`src/rtl/prep_ok_quorum_ctrl.sv`:
```
// Primary-side PrepareOK quorum collector: tracks per-replica acks and emits commits in order.
// Define PREPOK_STATS_EN to add saturating drop/commit statistics outputs.
module prep_ok_quorum_ctrl #(
  parameter int NUM_REPLICAS = 3,
  parameter int OP_W         = 64,
  parameter int VIEW_W       = 64,
  parameter int WINDOW_LOG2  = 4,
  parameter int IDX_W        = $clog2(NUM_REPLICAS)
) (
  input  logic              clk,
  input  logic              rst,
  input  logic [VIEW_W-1:0] cur_view,
  input  logic [IDX_W-1:0]  my_replica_idx,
  input  logic              issue_val,
  output logic              issue_rdy,
  input  logic              manage_prepok_msg_val,
  output logic              prepok_manage_msg_rdy,
  input  logic [VIEW_W-1:0] msg_view,
  input  logic [OP_W-1:0]   msg_op_num,
  input  logic [IDX_W-1:0]  msg_replica_idx,
  input  logic              view_change_val,
  input  logic [OP_W-1:0]   view_change_op_num,
  output logic              commit_val,
  output logic [OP_W-1:0]   commit_op_num,
  input  logic              commit_rdy,
  output logic [OP_W-1:0]   commit_num,
  output logic [OP_W-1:0]   issue_num,
  output logic              window_full
`ifdef PREPOK_STATS_EN
  ,
  output logic [31:0]       stat_drop_cnt,
  output logic [31:0]       stat_commit_cnt
`endif
);

  // state | meaning
  // IDLE  | accept new issues and PrepareOK messages
  // CHECK | count effective acks >= commit_num+1 against the quorum
  // EMIT  | present commit_num+1 downstream until accepted

  localparam int QUORUM = NUM_REPLICAS / 2 + 1;
  localparam int CNT_W  = $clog2(NUM_REPLICAS + 1);
  localparam logic [OP_W-1:0] WINDOW_SIZE = OP_W'(1) << WINDOW_LOG2;

  typedef enum logic [1:0] {
    S_IDLE  = 2'd0,
    S_CHECK = 2'd1,
    S_EMIT  = 2'd2
  } state_t;

  state_t state, state_nxt;

  logic [OP_W-1:0]  max_ack [NUM_REPLICAS];
  logic [OP_W-1:0]  next_op;
  logic [OP_W-1:0]  sel_ack;
  logic [OP_W-1:0]  eff_ack;
  logic             idx_hit;
  logic             msg_drop;
  logic [CNT_W-1:0] ack_cnt;
  logic             quorum_met;
  logic             msg_fire;
  logic             issue_fire;
  logic             commit_fire;

  assign next_op     = commit_num + OP_W'(1);
  assign window_full = ((issue_num - commit_num) == WINDOW_SIZE);
  assign msg_fire    = manage_prepok_msg_val && prepok_manage_msg_rdy;
  assign issue_fire  = issue_val && issue_rdy;
  assign commit_fire = commit_val && commit_rdy;

  // Out-of-range sender indices simply never match, which makes them drops.
  always_comb begin
    idx_hit = 1'b0;
    sel_ack = '0;
    for (int i = 0; i < NUM_REPLICAS; i++) begin
      if (msg_replica_idx == IDX_W'(i)) begin
        idx_hit = 1'b1;
        sel_ack = max_ack[i];
      end
    end
  end

  assign msg_drop = (msg_view != cur_view) || !idx_hit ||
                    (msg_replica_idx == my_replica_idx) ||
                    (msg_op_num > issue_num) || (msg_op_num <= sel_ack);

  // The primary has logged everything it issued, so its own ack is issue_num.
  always_comb begin
    ack_cnt = '0;
    eff_ack = '0;
    for (int i = 0; i < NUM_REPLICAS; i++) begin
      eff_ack = (IDX_W'(i) == my_replica_idx) ? issue_num : max_ack[i];
      if (eff_ack >= next_op) ack_cnt = ack_cnt + CNT_W'(1);
    end
  end

  assign quorum_met = (ack_cnt >= CNT_W'(QUORUM));

  always_ff @(posedge clk) begin
    if (rst) state <= S_IDLE;
    else     state <= state_nxt;
  end

  always_comb begin
    state_nxt = state;
    if (view_change_val) begin
      state_nxt = S_IDLE;
    end else begin
      case (state)
        S_IDLE:  if (msg_fire && !msg_drop) state_nxt = S_CHECK;
        S_CHECK: state_nxt = ((commit_num < issue_num) && quorum_met) ? S_EMIT : S_IDLE;
        S_EMIT:  if (commit_rdy) state_nxt = S_CHECK;
        default: state_nxt = S_IDLE;
      endcase
    end
  end

  always_comb begin
    issue_rdy             = 1'b0;
    prepok_manage_msg_rdy = 1'b0;
    commit_val            = 1'b0;
    commit_op_num         = next_op;
    case (state)
      S_IDLE: begin
        prepok_manage_msg_rdy = !view_change_val;
        issue_rdy             = !view_change_val && !window_full;
      end
      S_EMIT:  commit_val = 1'b1;
      default: ;
    endcase
  end

  always_ff @(posedge clk) begin
    if (rst) begin
      commit_num <= '0;
      issue_num  <= '0;
      for (int i = 0; i < NUM_REPLICAS; i++) max_ack[i] <= '0;
    end else if (view_change_val) begin
      commit_num <= view_change_op_num;
      issue_num  <= view_change_op_num;
      for (int i = 0; i < NUM_REPLICAS; i++) max_ack[i] <= view_change_op_num;
    end else begin
      if (issue_fire)  issue_num  <= issue_num + OP_W'(1);
      if (commit_fire) commit_num <= commit_num + OP_W'(1);
      if (msg_fire && !msg_drop) begin
        for (int i = 0; i < NUM_REPLICAS; i++) begin
          if (msg_replica_idx == IDX_W'(i)) max_ack[i] <= msg_op_num;
        end
      end
    end
  end

`ifdef PREPOK_STATS_EN
  // Statistics survive view changes; only reset clears them.
  always_ff @(posedge clk) begin
    if (rst) begin
      stat_drop_cnt   <= '0;
      stat_commit_cnt <= '0;
    end else begin
      if (msg_fire && msg_drop && (stat_drop_cnt != '1))
        stat_drop_cnt <= stat_drop_cnt + 32'd1;
      if (commit_fire && (stat_commit_cnt != '1))
        stat_commit_cnt <= stat_commit_cnt + 32'd1;
    end
  end
`endif

endmodule

```
`config.mk`:
```
export PLATFORM = ihp-sg13g2
export DESIGN_NAME = prep_ok_quorum_ctrl
export DESIGN_NICKNAME = d
export VERILOG_FILES = /design/src/rtl/prep_ok_quorum_ctrl.sv
export SDC_FILE = /design/constraint.sdc
export NUM_CORES = 1
export LEC_CHECK = 0
export BUFFER_PORTS_ARGS = -buffer_cell sg13g2_buf_1
export CAP_MARGIN = 20
export CORE_ASPECT_RATIO = 1.75
export CORE_MARGIN = 17
export CORE_UTILIZATION = 47
export DETAILED_ROUTE_END_ITERATION = 6
export GPL_TIMING_DRIVEN = 0
export PLACE_DENSITY_LB_ADDON = 0.3
export SLEW_MARGIN = 20
export SYNTH_ARGS = -nofsm -noshare
export SYNTH_HDL_FRONTEND = slang
export SYNTH_SLANG_ARGS = --single-unit
```
`constraint.sdc`:
```
create_clock -name clk -period 4.8 [get_ports clk]
set_clock_uncertainty 0.1 [all_clocks]
set_input_delay 0.48 -clock clk [delete_from_list [all_inputs] [get_ports clk]]
set_output_delay 0.48 -clock clk [all_outputs]
set_load 0.02 [all_outputs]
```
==> flow_metrics.env, run 1 <==
export IMPL_drv_fanout=0
export IMPL_grtUsagemetal3_pct=28.0
export IMPL_grt_pass1_wl_mm=364
export IMPL_grt_pass1_vias=40100
export IMPL_startpoint="my_replica_idx[1]"
export IMPL_taps=0
export IMPL_dp_hpwl_mm=242
export IMPL_finalSetupViolCount=1
export IMPL_ctsHoldBuffers=0
export IMPL_maxCapViolCount=0
export IMPL_ys_seq_area_share_pct=23.7
export IMPL_synth_xor_area_share_pct=6.62
export IMPL_finalWorstSetupSlack_ns=-0.0342
export IMPL_syn_mean_instance_area_sq_um=12.8
export IMPL_cts_max_level=3
export IMPL_path_clk_slew_ns=0.03
export IMPL_dp_slack_ns=-0.778
export IMPL_cts_sinks=322
export IMPL_power_density_nw_per_um2=121
export IMPL_cts_buffers=50
export IMPL_placed_area_sq_um=73500
export IMPL_placedCellCount=6156
export IMPL_reg2reg_depth=24
export IMPL_timing_rr_start="commit_num[25]$_SDFFE_PP0P_"
export IMPL_ys_ff_latch=322
export IMPL_io_buffers=394
export IMPL_layout_drive_gt1_share_pct=7.54
export IMPL_grt_usage_pct=20.5
export IMPL_seqPwrFrac_pct=42.8
export IMPL_netlist_instances=5191
export IMPL_die_y_um=531
export IMPL_wl_mm=275
export IMPL_hp_start="max_ack[0][9]$_DFFE_PP_"
export IMPL_drc_errors=0
export IMPL_synthSimpleGateAreaFrac_pct=29.9
export IMPL_switching_share_pct=29.2
export IMPL_worstHoldPathType="flip-flop to flip-flop"
export IMPL_grt_start_max_net_pins=9
export IMPL_ant_nets=0
export IMPL_rsz0062_at_grt="no"
export IMPL_row_count=131
export IMPL_worstMarginPinSlew_ns=0.879
export IMPL_dr_pass1_iters=6
export IMPL_syn_to_final_growth_pct=14.7
export IMPL_power_internal_uw=6510
export IMPL_drt_vias_per_instance=7.32
export IMPL_synth_compound_area_share_pct=16.4
export IMPL_floorplan_initialDensity_pct=47.3
export IMPL_start_kind="primary input"
export IMPL_busiest_layer="Metal2"
export IMPL_slew_viol_final=0
export IMPL_ios=462
export IMPL_crit_required_ns=4.86
export IMPL_leakage_uw=4.37
export IMPL_use_metal4_pct=10.9
export IMPL_place_congestion=0.669
export IMPL_clockBufferDepth=3
export IMPL_drt_initial_drc_count=6245
export IMPL_crit_type="primary input to flip-flop"
export IMPL_final_nets=6478
export IMPL_vias=45600
export IMPL_violations="setup timing"
export IMPL_timing_final_crit_period_ns=4.83
export IMPL_synthDistinctLibCells=41
export IMPL_power_frac_clock_pct=29.7
export IMPL_cp_end_kind="flip-flop"
export IMPL_relSlewSlack_pct=65.0
export IMPL_clk_latency_ns=0.31
export IMPL_wl_per_cell_um=44.1
export IMPL_fin_area_sq_um=76200
export IMPL_synth_comb_area_leader="simple AND/OR/NAND/NOR gates"
export IMPL_core_area_sq_um=140000
export IMPL_cp_max_fo=8
export IMPL_final_cells=6219
export IMPL_ctsRootBufferMaster="buf_16"
export IMPL_yosys_most_used_dff="dfrbpq_1"
export IMPL_cts_tree="built"
export IMPL_peakVddDrop_v=0.00959
export IMPL_power_switching_uw=2680
export IMPL_antenna_found_initial=2
export IMPL_grt_ovfl_total=0
export IMPL_hold_path_depth=1
export IMPL_die_w_um=318
export IMPL_power_frac_comb_pct=27.5
export IMPL_hold_violations=0
export IMPL_netlist_area_sq_um=66500
export IMPL_synth_area_mux_share_pct=11.0
export IMPL_yosys_warnings=1
export IMPL_gr_usage_metal2_pct=45.8
export IMPL_layout_worst_path_cycle_share_pct=101
export IMPL_die_area_sq_um=169000
export IMPL_arrival_ns=4.90
export IMPL_max_freq_mhz=207
export IMPL_status="complete, but fails checks"
==> flip-flops by register name (all words and copies together), names as in the netlist <==
name and cells:
commit_num 64, issue_num 64, max_ack 192, state 2
==> cell type report <==
class	count	area (sq um)
clock buffers	58	2630
repair buffers	648	4760
diodes	1	5.44
fillers	8336	64300
inverters	283	1560
multi-input cells	3971	42500
tie cells	322	2340
plain buffers	614	6600
flip-flops and latches	322	15800
==> synthesized netlist by cell type, types with 19 or more instances <==
| library cell | number | share of area, % |
|---|---|---|
| a21o_1 | 65 | 1.2 |
| mux2_1 | 402 | 11 |
| a21oi_1 | 303 | 4.1 |
| buf_1 | 315 | 3.4 |
| nor3_1 | 154 | 2.1 |
| xor2_1 | 92 | 2.0 |
| and4_1 | 33 | 0.72 |
| a22oi_1 | 141 | 2.3 |
| or4_1 | 19 | 0.41 |
| nor2_1 | 366 | 4.0 |
| nor4_2 | 24 | 0.79 |
| nand3_1 | 195 | 2.7 |
| nand2b_1 | 197 | 2.7 |
| nand2_1 | 520 | 5.7 |
| a221oi_1 | 145 | 3.2 |
| nand4_1 | 127 | 2.1 |
| buf_8 | 64 | 2.3 |
| buf_4 | 97 | 2.1 |
| inv_1 | 273 | 2.2 |
| or2_1 | 82 | 1.1 |
| nand3b_1 | 34 | 0.65 |
| and3_1 | 32 | 0.61 |
| nor4_1 | 90 | 1.5 |
| xnor2_1 | 211 | 4.6 |
| dfrbpq_1 | 322 | 24 |
| and2_1 | 131 | 1.8 |
| or3_1 | 29 | 0.55 |
| buf_2 | 134 | 1.8 |
| o21ai_1 | 400 | 5.5 |
| nor2b_1 | 135 | 1.8 |
==> cell usage in the layout, fill, tap and decap left out, types with 33 or more instances in the layout <==
cell and n:
buf_1 930, nand2_1 520, mux2_1 402, o21ai_1 400
nor2_1 366, dfrbpq_1 322, tiehi 322, a21oi_1 303
inv_1 273, xnor2_1 211, nand2b_1 197, nand3_1 195
buf_2 167, nor3_1 154, a221oi_1 145, a22oi_1 141
nor2b_1 135, and2_1 131, nand4_1 127, buf_4 97
xor2_1 92, nor4_1 89, or2_1 82, a21o_1 65
buf_8 64, buf_16 62, nand3b_1 34, and4_1 33
==> through the flow <==
stage	total power [uW]	TNS, ns	hold slack (ns)	utilization (%)
CTS	9050	0	0.220	54.2
detailed placement	6380	-115.00	0.210	52.3
global route	9400	0	0.232	54.3
floorplan	5510	0	0.197	-
finish	9200	-0.0342	0.222	54.3
global placement	6260	0	0.212	51.0
==> path summary, 6_finish.rpt <==
path	slack, ns	to
max reg2reg	0.22	issue_num[18]$_SDFFE_PP0P_
min reg2reg	0.22	max_ack[0][9]$_DFFE_PP_
max	-0.03	state[1]$_SDFFE_PP0P_
min	0.22	max_ack[0][9]$_DFFE_PP_
==> worst max-delay path, stage by stage <==
cell and delay, ns:
buf_1 0.17, nand2b_1 0.12, buf_1 0.22, buf_2 0.16
buf_1 0.26, buf_2 0.19, buf_1 0.36, buf_2 0.24
buf_1 0.31, buf_1 0.25, buf_1 0.27, buf_1 0.17
buf_1 0.27, o21ai_1 0.20, a221oi_1 0.17, o21ai_1 0.11
a21o_1 0.14, a221oi_1 0.34, o21ai_1 0.14, o21ai_1 0.06
a21oi_1 0.09, a21o_1 0.16
==> cells by family (layout without fill, tap and decap cells) <==
logic type | Yosys count | after routing
compound gates | 1060 | 1060
flops | 322 | 322
other cells | 1 | 323
mux | 402 | 402
simple gates | 2206 | 2206
xor+xnor | 303 | 303
buf+inv | 897 | 1603
==> power groups by stage <==
| stage | Sequential (uW) | Clock, uW | Combinational (uW) |
|---|---|---|---|
| 6_report | 3930 | 2730 | 2530 |
| 5_1_grt | 3940 | 2790 | 2680 |
| 4_1_cts | 3930 | 2680 | 2440 |
| 3_5_place_dp | 3960 | 0 | 2430 |
| 3_3_place_gp | 3950 | 0 | 2300 |
| 2_1_floorplan | 3920 | 0 | 1590 |
==> metal layers <==
| layer | up-vias | wire, um |
|---|---|---|
| Metal1 | 19800 | - |
| Metal2 | 20900 | 102000 |
| Metal3 | 4444 | 105000 |
| Metal4 | 404 | 63800 |
| Metal5 | - | 3860 |
==> timing repair <==
action	4_1_cts	5_1_grt
resized for setup	9	22
pin swaps	1	3
endpoints found under the setup margin	156	154
setup buffers	2	2
endpoints found under the hold margin	0	0
No activity file was read; power rests on OpenSTA's default activity.
==> run 2, diff against run 1 <==
--- a/config.mk
+++ b/config.mk
@@ -11,7 +11,7 @@
 export CORE_MARGIN = 17
 export CORE_UTILIZATION = 47
 export DETAILED_ROUTE_END_ITERATION = 6
-export GPL_TIMING_DRIVEN = 0
+export GPL_TIMING_DRIVEN = 1
 export PLACE_DENSITY_LB_ADDON = 0.3
 export SLEW_MARGIN = 20
 export SYNTH_ARGS = -nofsm -noshare
==> flow_metrics.env, run 2 (same netlist as run 1, synthesis figures left out) <==
export IMPL_antenna_found_initial=0
export IMPL_cts_sinks=322
export IMPL_drv_fanout=0
export IMPL_vias=42600
export IMPL_slew_viol_final=0
export IMPL_syn_to_final_growth_pct=6.85
export IMPL_peakVddDrop_v=0.0149
export IMPL_power_density_nw_per_um2=125
export IMPL_clk_latency_ns=0.31
export IMPL_crit_required_ns=4.88
export IMPL_leakage_uw=4.60
export IMPL_switching_share_pct=28.2
export IMPL_critical_path_slowest_cell="xnor2_1"
export IMPL_cts_max_level=3
export IMPL_crit_type="flip-flop to flip-flop"
export IMPL_die_w_um=318
export IMPL_r2r_end="state[1]$_SDFFE_PP0P_"
export IMPL_crit_path_max_incr_delay_ns=0.55
export IMPL_rsz0062_at_grt="no"
export IMPL_power_frac_comb_pct=24.7
export IMPL_clockBufferDepth=3
export IMPL_relSlewSlack_pct=67.3
export IMPL_ctsHoldBuffers=0
export IMPL_taps=0
export IMPL_cts_tree="built"
export IMPL_hold_violations=0
export IMPL_dp_hpwl_mm=205
export IMPL_finalSetupViolCount=0
export IMPL_core_area_sq_um=140000
export IMPL_seqPwrFrac_pct=44.8
export IMPL_reg_top3="max_ack: 192 flops, commit_num: 64 flops, issue_num: 64 flops"
export IMPL_worstHoldPathType="flip-flop to flip-flop"
export IMPL_max_freq_mhz=219
export IMPL_post_cts_resized=0
export IMPL_power_internal_uw=6360
export IMPL_timing_rr_start="commit_num[1]$_SDFFE_PP0P_"
export IMPL_floorplan_initialDensity_pct=47.3
export IMPL_timing_final_crit_period_ns=4.56
export IMPL_ctsRootBufferMaster="buf_16"
export IMPL_reg2reg_depth=19
export IMPL_drt_vias_per_instance=7.35
export IMPL_finalWorstSetupSlack_ns=0.238
export IMPL_regArea_sq_um=15800
export IMPL_die_y_um=531
export IMPL_cp_end_kind="flip-flop"
export IMPL_wl_mm=235
export IMPL_grt_pass1_wl_mm=320
export IMPL_start_kind="flip-flop"
export IMPL_die_area_sq_um=169000
export IMPL_power_frac_clock_pct=30.5
export IMPL_top_register="max_ack"
export IMPL_ant_nets=0
export IMPL_power_switching_uw=2500
export IMPL_cp_max_fo=8
export IMPL_antenna_cells=0
export IMPL_tns_ns=0
export IMPL_io_buffers=461
export IMPL_hp_start="state[0]$_SDFFE_PP0P_"
export IMPL_grt_ovfl_total=0
export IMPL_crit_chain="buf_1 -> and4_1 -> buf_1 -> nand4_1 -> xnor2_1 -> inv_1 -> a21o_1 -> or4_1 -> a21oi_1 -> o21ai_1 -> a221oi_1 -> a221oi_1 -> a221oi_1 -> o21ai_1 -> a221oi_1 -> and2_1 -> o21ai_1 -> o21ai_1 -> a21o_1"
export IMPL_place_congestion=0.646
export IMPL_dr_pass1_iters=7
export IMPL_drc_errors=0
export IMPL_layout_commonest_cell="buf_1"
export IMPL_drt_initial_drc_count=5151
export IMPL_r2r_slack_ns=0.24
export IMPL_arrival_ns=4.64
export IMPL_grt_start_max_net_pins=9
export IMPL_startpoint="commit_num[1]$_SDFFE_PP0P_"
export IMPL_largest_reg_flops=192
export IMPL_endpoint="state[1]$_SDFFE_PP0P_"
export IMPL_wl_per_cell_um=40.5
export IMPL_mostFrequentLayoutCells="buf_1, nand2_1, mux2_1"
export IMPL_worstMarginPinSlew_ns=0.819
export IMPL_nFillCells=8577
export IMPL_maxCapViolCount=0
export IMPL_cts_buffers=50
export IMPL_path_clk_slew_ns=0.03
export IMPL_grt_pass1_vias=37500
export IMPL_ios=462
export IMPL_post_cts_setup_buffer_count=0
export IMPL_layout_drive_gt1_share_pct=2.69
export IMPL_status="complete, no violations"
export IMPL_grt_usage_pct=17.5
export IMPL_multiInputGateArea_sq_um=42500
export IMPL_layout_worst_path_cycle_share_pct=95.0
export IMPL_final_nets=6061
export IMPL_row_count=131
export IMPL_dp_slack_ns=0.470
## run 2: cell count changes in the layout (fill, tap and decap cells not counted)
cell	previous run	this run
buf_1	930	825
buf_2	167	17
buf_4	97	2
nor4_1	89	90
buf_16	62	58
antennanp	1	0
buf_8	64	1
nor4_2	25	24
## run 2: per-stage QoR
step | util, % | area (sq um) | hold WS, ns | power [uW] | instances
after floorplan | - | 68800 | 0.197 | 5510 | 5512
after global placement | 48.7 | 68400 | 0.190 | 6100 | 5743
after detailed placement | 48.7 | 68400 | 0.196 | 6120 | 5743
after CTS | 50.6 | 71000 | 0.203 | 8770 | 5801
after global routing | 50.6 | 71000 | 0.228 | 9100 | 5801
final | 50.6 | 71000 | 0.209 | 8870 | 5801
## run 2: area by class of cell
type	count	share of cell area [%]
inverter	283	2.20
clock buffer	58	3.70
tie	322	3.29
timing repair buffer	845	8.72
sequential	322	22.2
multi-input combinational	3971	59.9
## run 2: metal layers
layer   GRT usage [%]  up-vias  wire length [um]
Metal5              0        -               666
Metal4           6.96      106             45500
Metal3           22.6     3664             87000
Metal2           43.5    19900            102000
Metal1              -    19000                 -
## run 2: worst max-delay path: cells and delay by family (launching register included)
kind,cells,cell delay (ns)
buf+inv,3,0.67
simple gates,4,1.13
compound gates,11,1.72
flops,1,0.24
xor+xnor,1,0.55
## run 2: worst min-delay path by stage
stage / end / slack (ns) / depth (start not counted)
finish: state[0]$_SDFFE_PP0P_ / 0.21 / 1
floorplan: state[0]$_SDFFE_PP0P_ / 0.20 / 2
global placement: state[0]$_SDFFE_PP0P_ / 0.19 / 1
detailed placement: state[0]$_SDFFE_PP0P_ / 0.20 / 1
CTS: state[0]$_SDFFE_PP0P_ / 0.20 / 1
global route: state[0]$_SDFFE_PP0P_ / 0.23 / 1
## run 2: power groups by stage
stage               registers, uW  clock network, uW  logic [uW]
floorplan                    3920                  0        1590
global placement             4000                  0        2100
detailed placement           4000                  0        2120
CTS                          3970               2670        2130
global route                 3990               2770        2350
finish                       3980               2700        2190
==> run 3, diff against run 2 <==
==> constraint.sdc (replaced) <==
create_clock -name clk -period 4.8 [get_ports clk]
set_clock_uncertainty 0.1 [all_clocks]
set_input_delay 0.72 -clock clk [delete_from_list [all_inputs] [get_ports clk]]
set_output_delay 0.72 -clock clk [all_outputs]
set_load 0.02 [all_outputs]
==> flow_metrics.env, run 3 (same netlist as run 1, synthesis figures left out) <==
export IMPL_dp_hpwl_mm=205
export IMPL_crit_required_ns=3.98
export IMPL_cp_max_fo=8
export IMPL_ios=462
export IMPL_die_y_um=531
export IMPL_tns_ns=0
export IMPL_power_density_nw_per_um2=124
export IMPL_ctsHoldBuffers=0
export IMPL_row_count=131
export IMPL_die_area_sq_um=169000
export IMPL_gr_usage_metal2_pct=44.4
export IMPL_use_metal4_pct=6.40
export IMPL_grt_start_max_net_pins=9
export IMPL_dr_pass1_iters=6
export IMPL_clockBufferDepth=3
export IMPL_timing_final_crit_period_ns=4.45
export IMPL_finalSetupViolCount=0
export IMPL_io_buffers=461
export IMPL_wl_mm=235
export IMPL_place_congestion=0.652
export IMPL_antenna_found_initial=0
export IMPL_nFillCells=8505
export IMPL_busiest_layer="Metal2"
export IMPL_syn_to_final_growth_pct=7.12
export IMPL_max_freq_mhz=225
export IMPL_ctsRootBufferMaster="buf_16"
export IMPL_worstMarginPinSlew_ns=0.584
export IMPL_vias=42500
export IMPL_cts_buffers=50
export IMPL_cts_tree="built"
export IMPL_fin_area_sq_um=71200
export IMPL_drt_initial_drc_count=5243
export IMPL_slew_viol_final=0
export IMPL_layout_commonest_cell="buf_1"
export IMPL_grt_pass1_vias=37400
export IMPL_largest_reg_flops=192
export IMPL_die_w_um=318
export IMPL_hold_violations=0
export IMPL_antenna_cells=0
export IMPL_ant_nets=0
export IMPL_worst_hold_slack_ns=0.220
export IMPL_status="complete, no violations"
export IMPL_relSlewSlack_pct=76.7
export IMPL_leakage_uw=4.60
export IMPL_drv_fanout=0
export IMPL_grtUsagemetal3_pct=22.4
export IMPL_maxCapViolCount=0
export IMPL_core_area_sq_um=140000
export IMPL_path_clk_slew_ns=0.03
export IMPL_finalWorstSetupSlack_ns=0.346
export IMPL_taps=0
export IMPL_post_cts_resized=0
export IMPL_placed_area_sq_um=68600
export IMPL_arrival_ns=3.63
export IMPL_floorplan_initialDensity_pct=47.3
export IMPL_grt_ovfl_total=0
export IMPL_worstHoldPathType="flip-flop to flip-flop"
export IMPL_grt_usage_pct=17.5
export IMPL_cp_end_kind="primary output"
export IMPL_drt_vias_per_instance=7.30
export IMPL_top_register="max_ack"
export IMPL_crit_type="flip-flop to primary output"
export IMPL_mostFrequentLayoutCells="buf_1, nand2_1, mux2_1"
export IMPL_post_cts_setup_buffer_count=0
export IMPL_cts_sinks=322
export IMPL_layout_worst_path_cycle_share_pct=92.8
export IMPL_wl_per_cell_um=40.4
export IMPL_grt_pass1_wl_mm=320
export IMPL_post_route_util_pct=50.7
export IMPL_start_kind="flip-flop"
export IMPL_drc_errors=0
export IMPL_reg_top3="max_ack: 192 flops, commit_num: 64 flops, issue_num: 64 flops"
export IMPL_final_nets=6076
export IMPL_rsz0062_at_grt="no"
export IMPL_peakVddDrop_v=0.00634
export IMPL_clk_latency_ns=0.30
export IMPL_dp_slack_ns=0.371
export IMPL_cts_max_level=3
export IMPL_layout_drive_gt1_share_pct=2.97
## run 3: cell count changes in the layout (fill, tap and decap cells not counted), sizes merged
| cell | before | now |
|---|---|---|
| buf | 903 | 918 |
## run 3: layout make-up
class / instances / area, sq um / area share (%)
repair buffers: 860 / 6370 / 8.95
flip-flops and latches: 322 / 15800 / 22.2
tie cells: 322 / 2340 / 3.28
inverters: 283 / 1560 / 2.19
multi-input cells: 3971 / 42500 / 59.7
clock buffers: 58 / 2630 / 3.70
## run 3: critical path: stages (launching register included)
cell	delay [ns]
dfrbpq_1	0.32
inv_1	0.23
a221oi_1	0.29
nor2_1	0.10
a221oi_1	0.14
buf_1	0.24
nor3_2	0.09
buf_1	0.14
nor2_1	0.12
mux2_1	0.20
nor4_1	0.30
nand4_1	0.20
nor4_1	0.22
nand4_1	0.17
nor4_2	0.26
nor2_2	0.17
buf_1	0.15
## run 3: where the power goes
group / total (uW) / switching (uW) / internal (uW)
Clock: 2680 / 919 / 1760
Sequential: 3980 / 172 / 3810
Combinational: 2190 / 1390 / 797
## run 3: per-stage QoR
stage | power, uW | instances
2_1_floorplan | 5510 | 5512
3_3_place_gp | 6100 | 5758
3_5_place_dp | 6120 | 5758
4_1_cts | 8750 | 5816
5_1_grt | 9090 | 5816
6_report | 8850 | 5816
## run 3: final timing paths
kind                            slack [ns]  cells past startpoint                         from                 endpoint
worst max-delay path                  0.35                     16   commit_num[8]$_SDFFE_PP0P_                issue_rdy
worst max register to register        0.56                     18  commit_num[22]$_SDFFE_PP0P_    state[1]$_SDFFE_PP0P_
worst min-delay path                  0.22                      1      max_ack[0][9]$_DFFE_PP_  max_ack[0][9]$_DFFE_PP_
worst min register to register        0.22                      1      max_ack[0][9]$_DFFE_PP_  max_ack[0][9]$_DFFE_PP_
## run 3: metal layers
layer	routed length, um	vias to the layer above	part of all wire (%)
Metal4	45600	108	19
Metal3	87000	3522	37
Metal1	-	19100	-
Metal5	416	-	0.18
Metal2	102000	19800	43
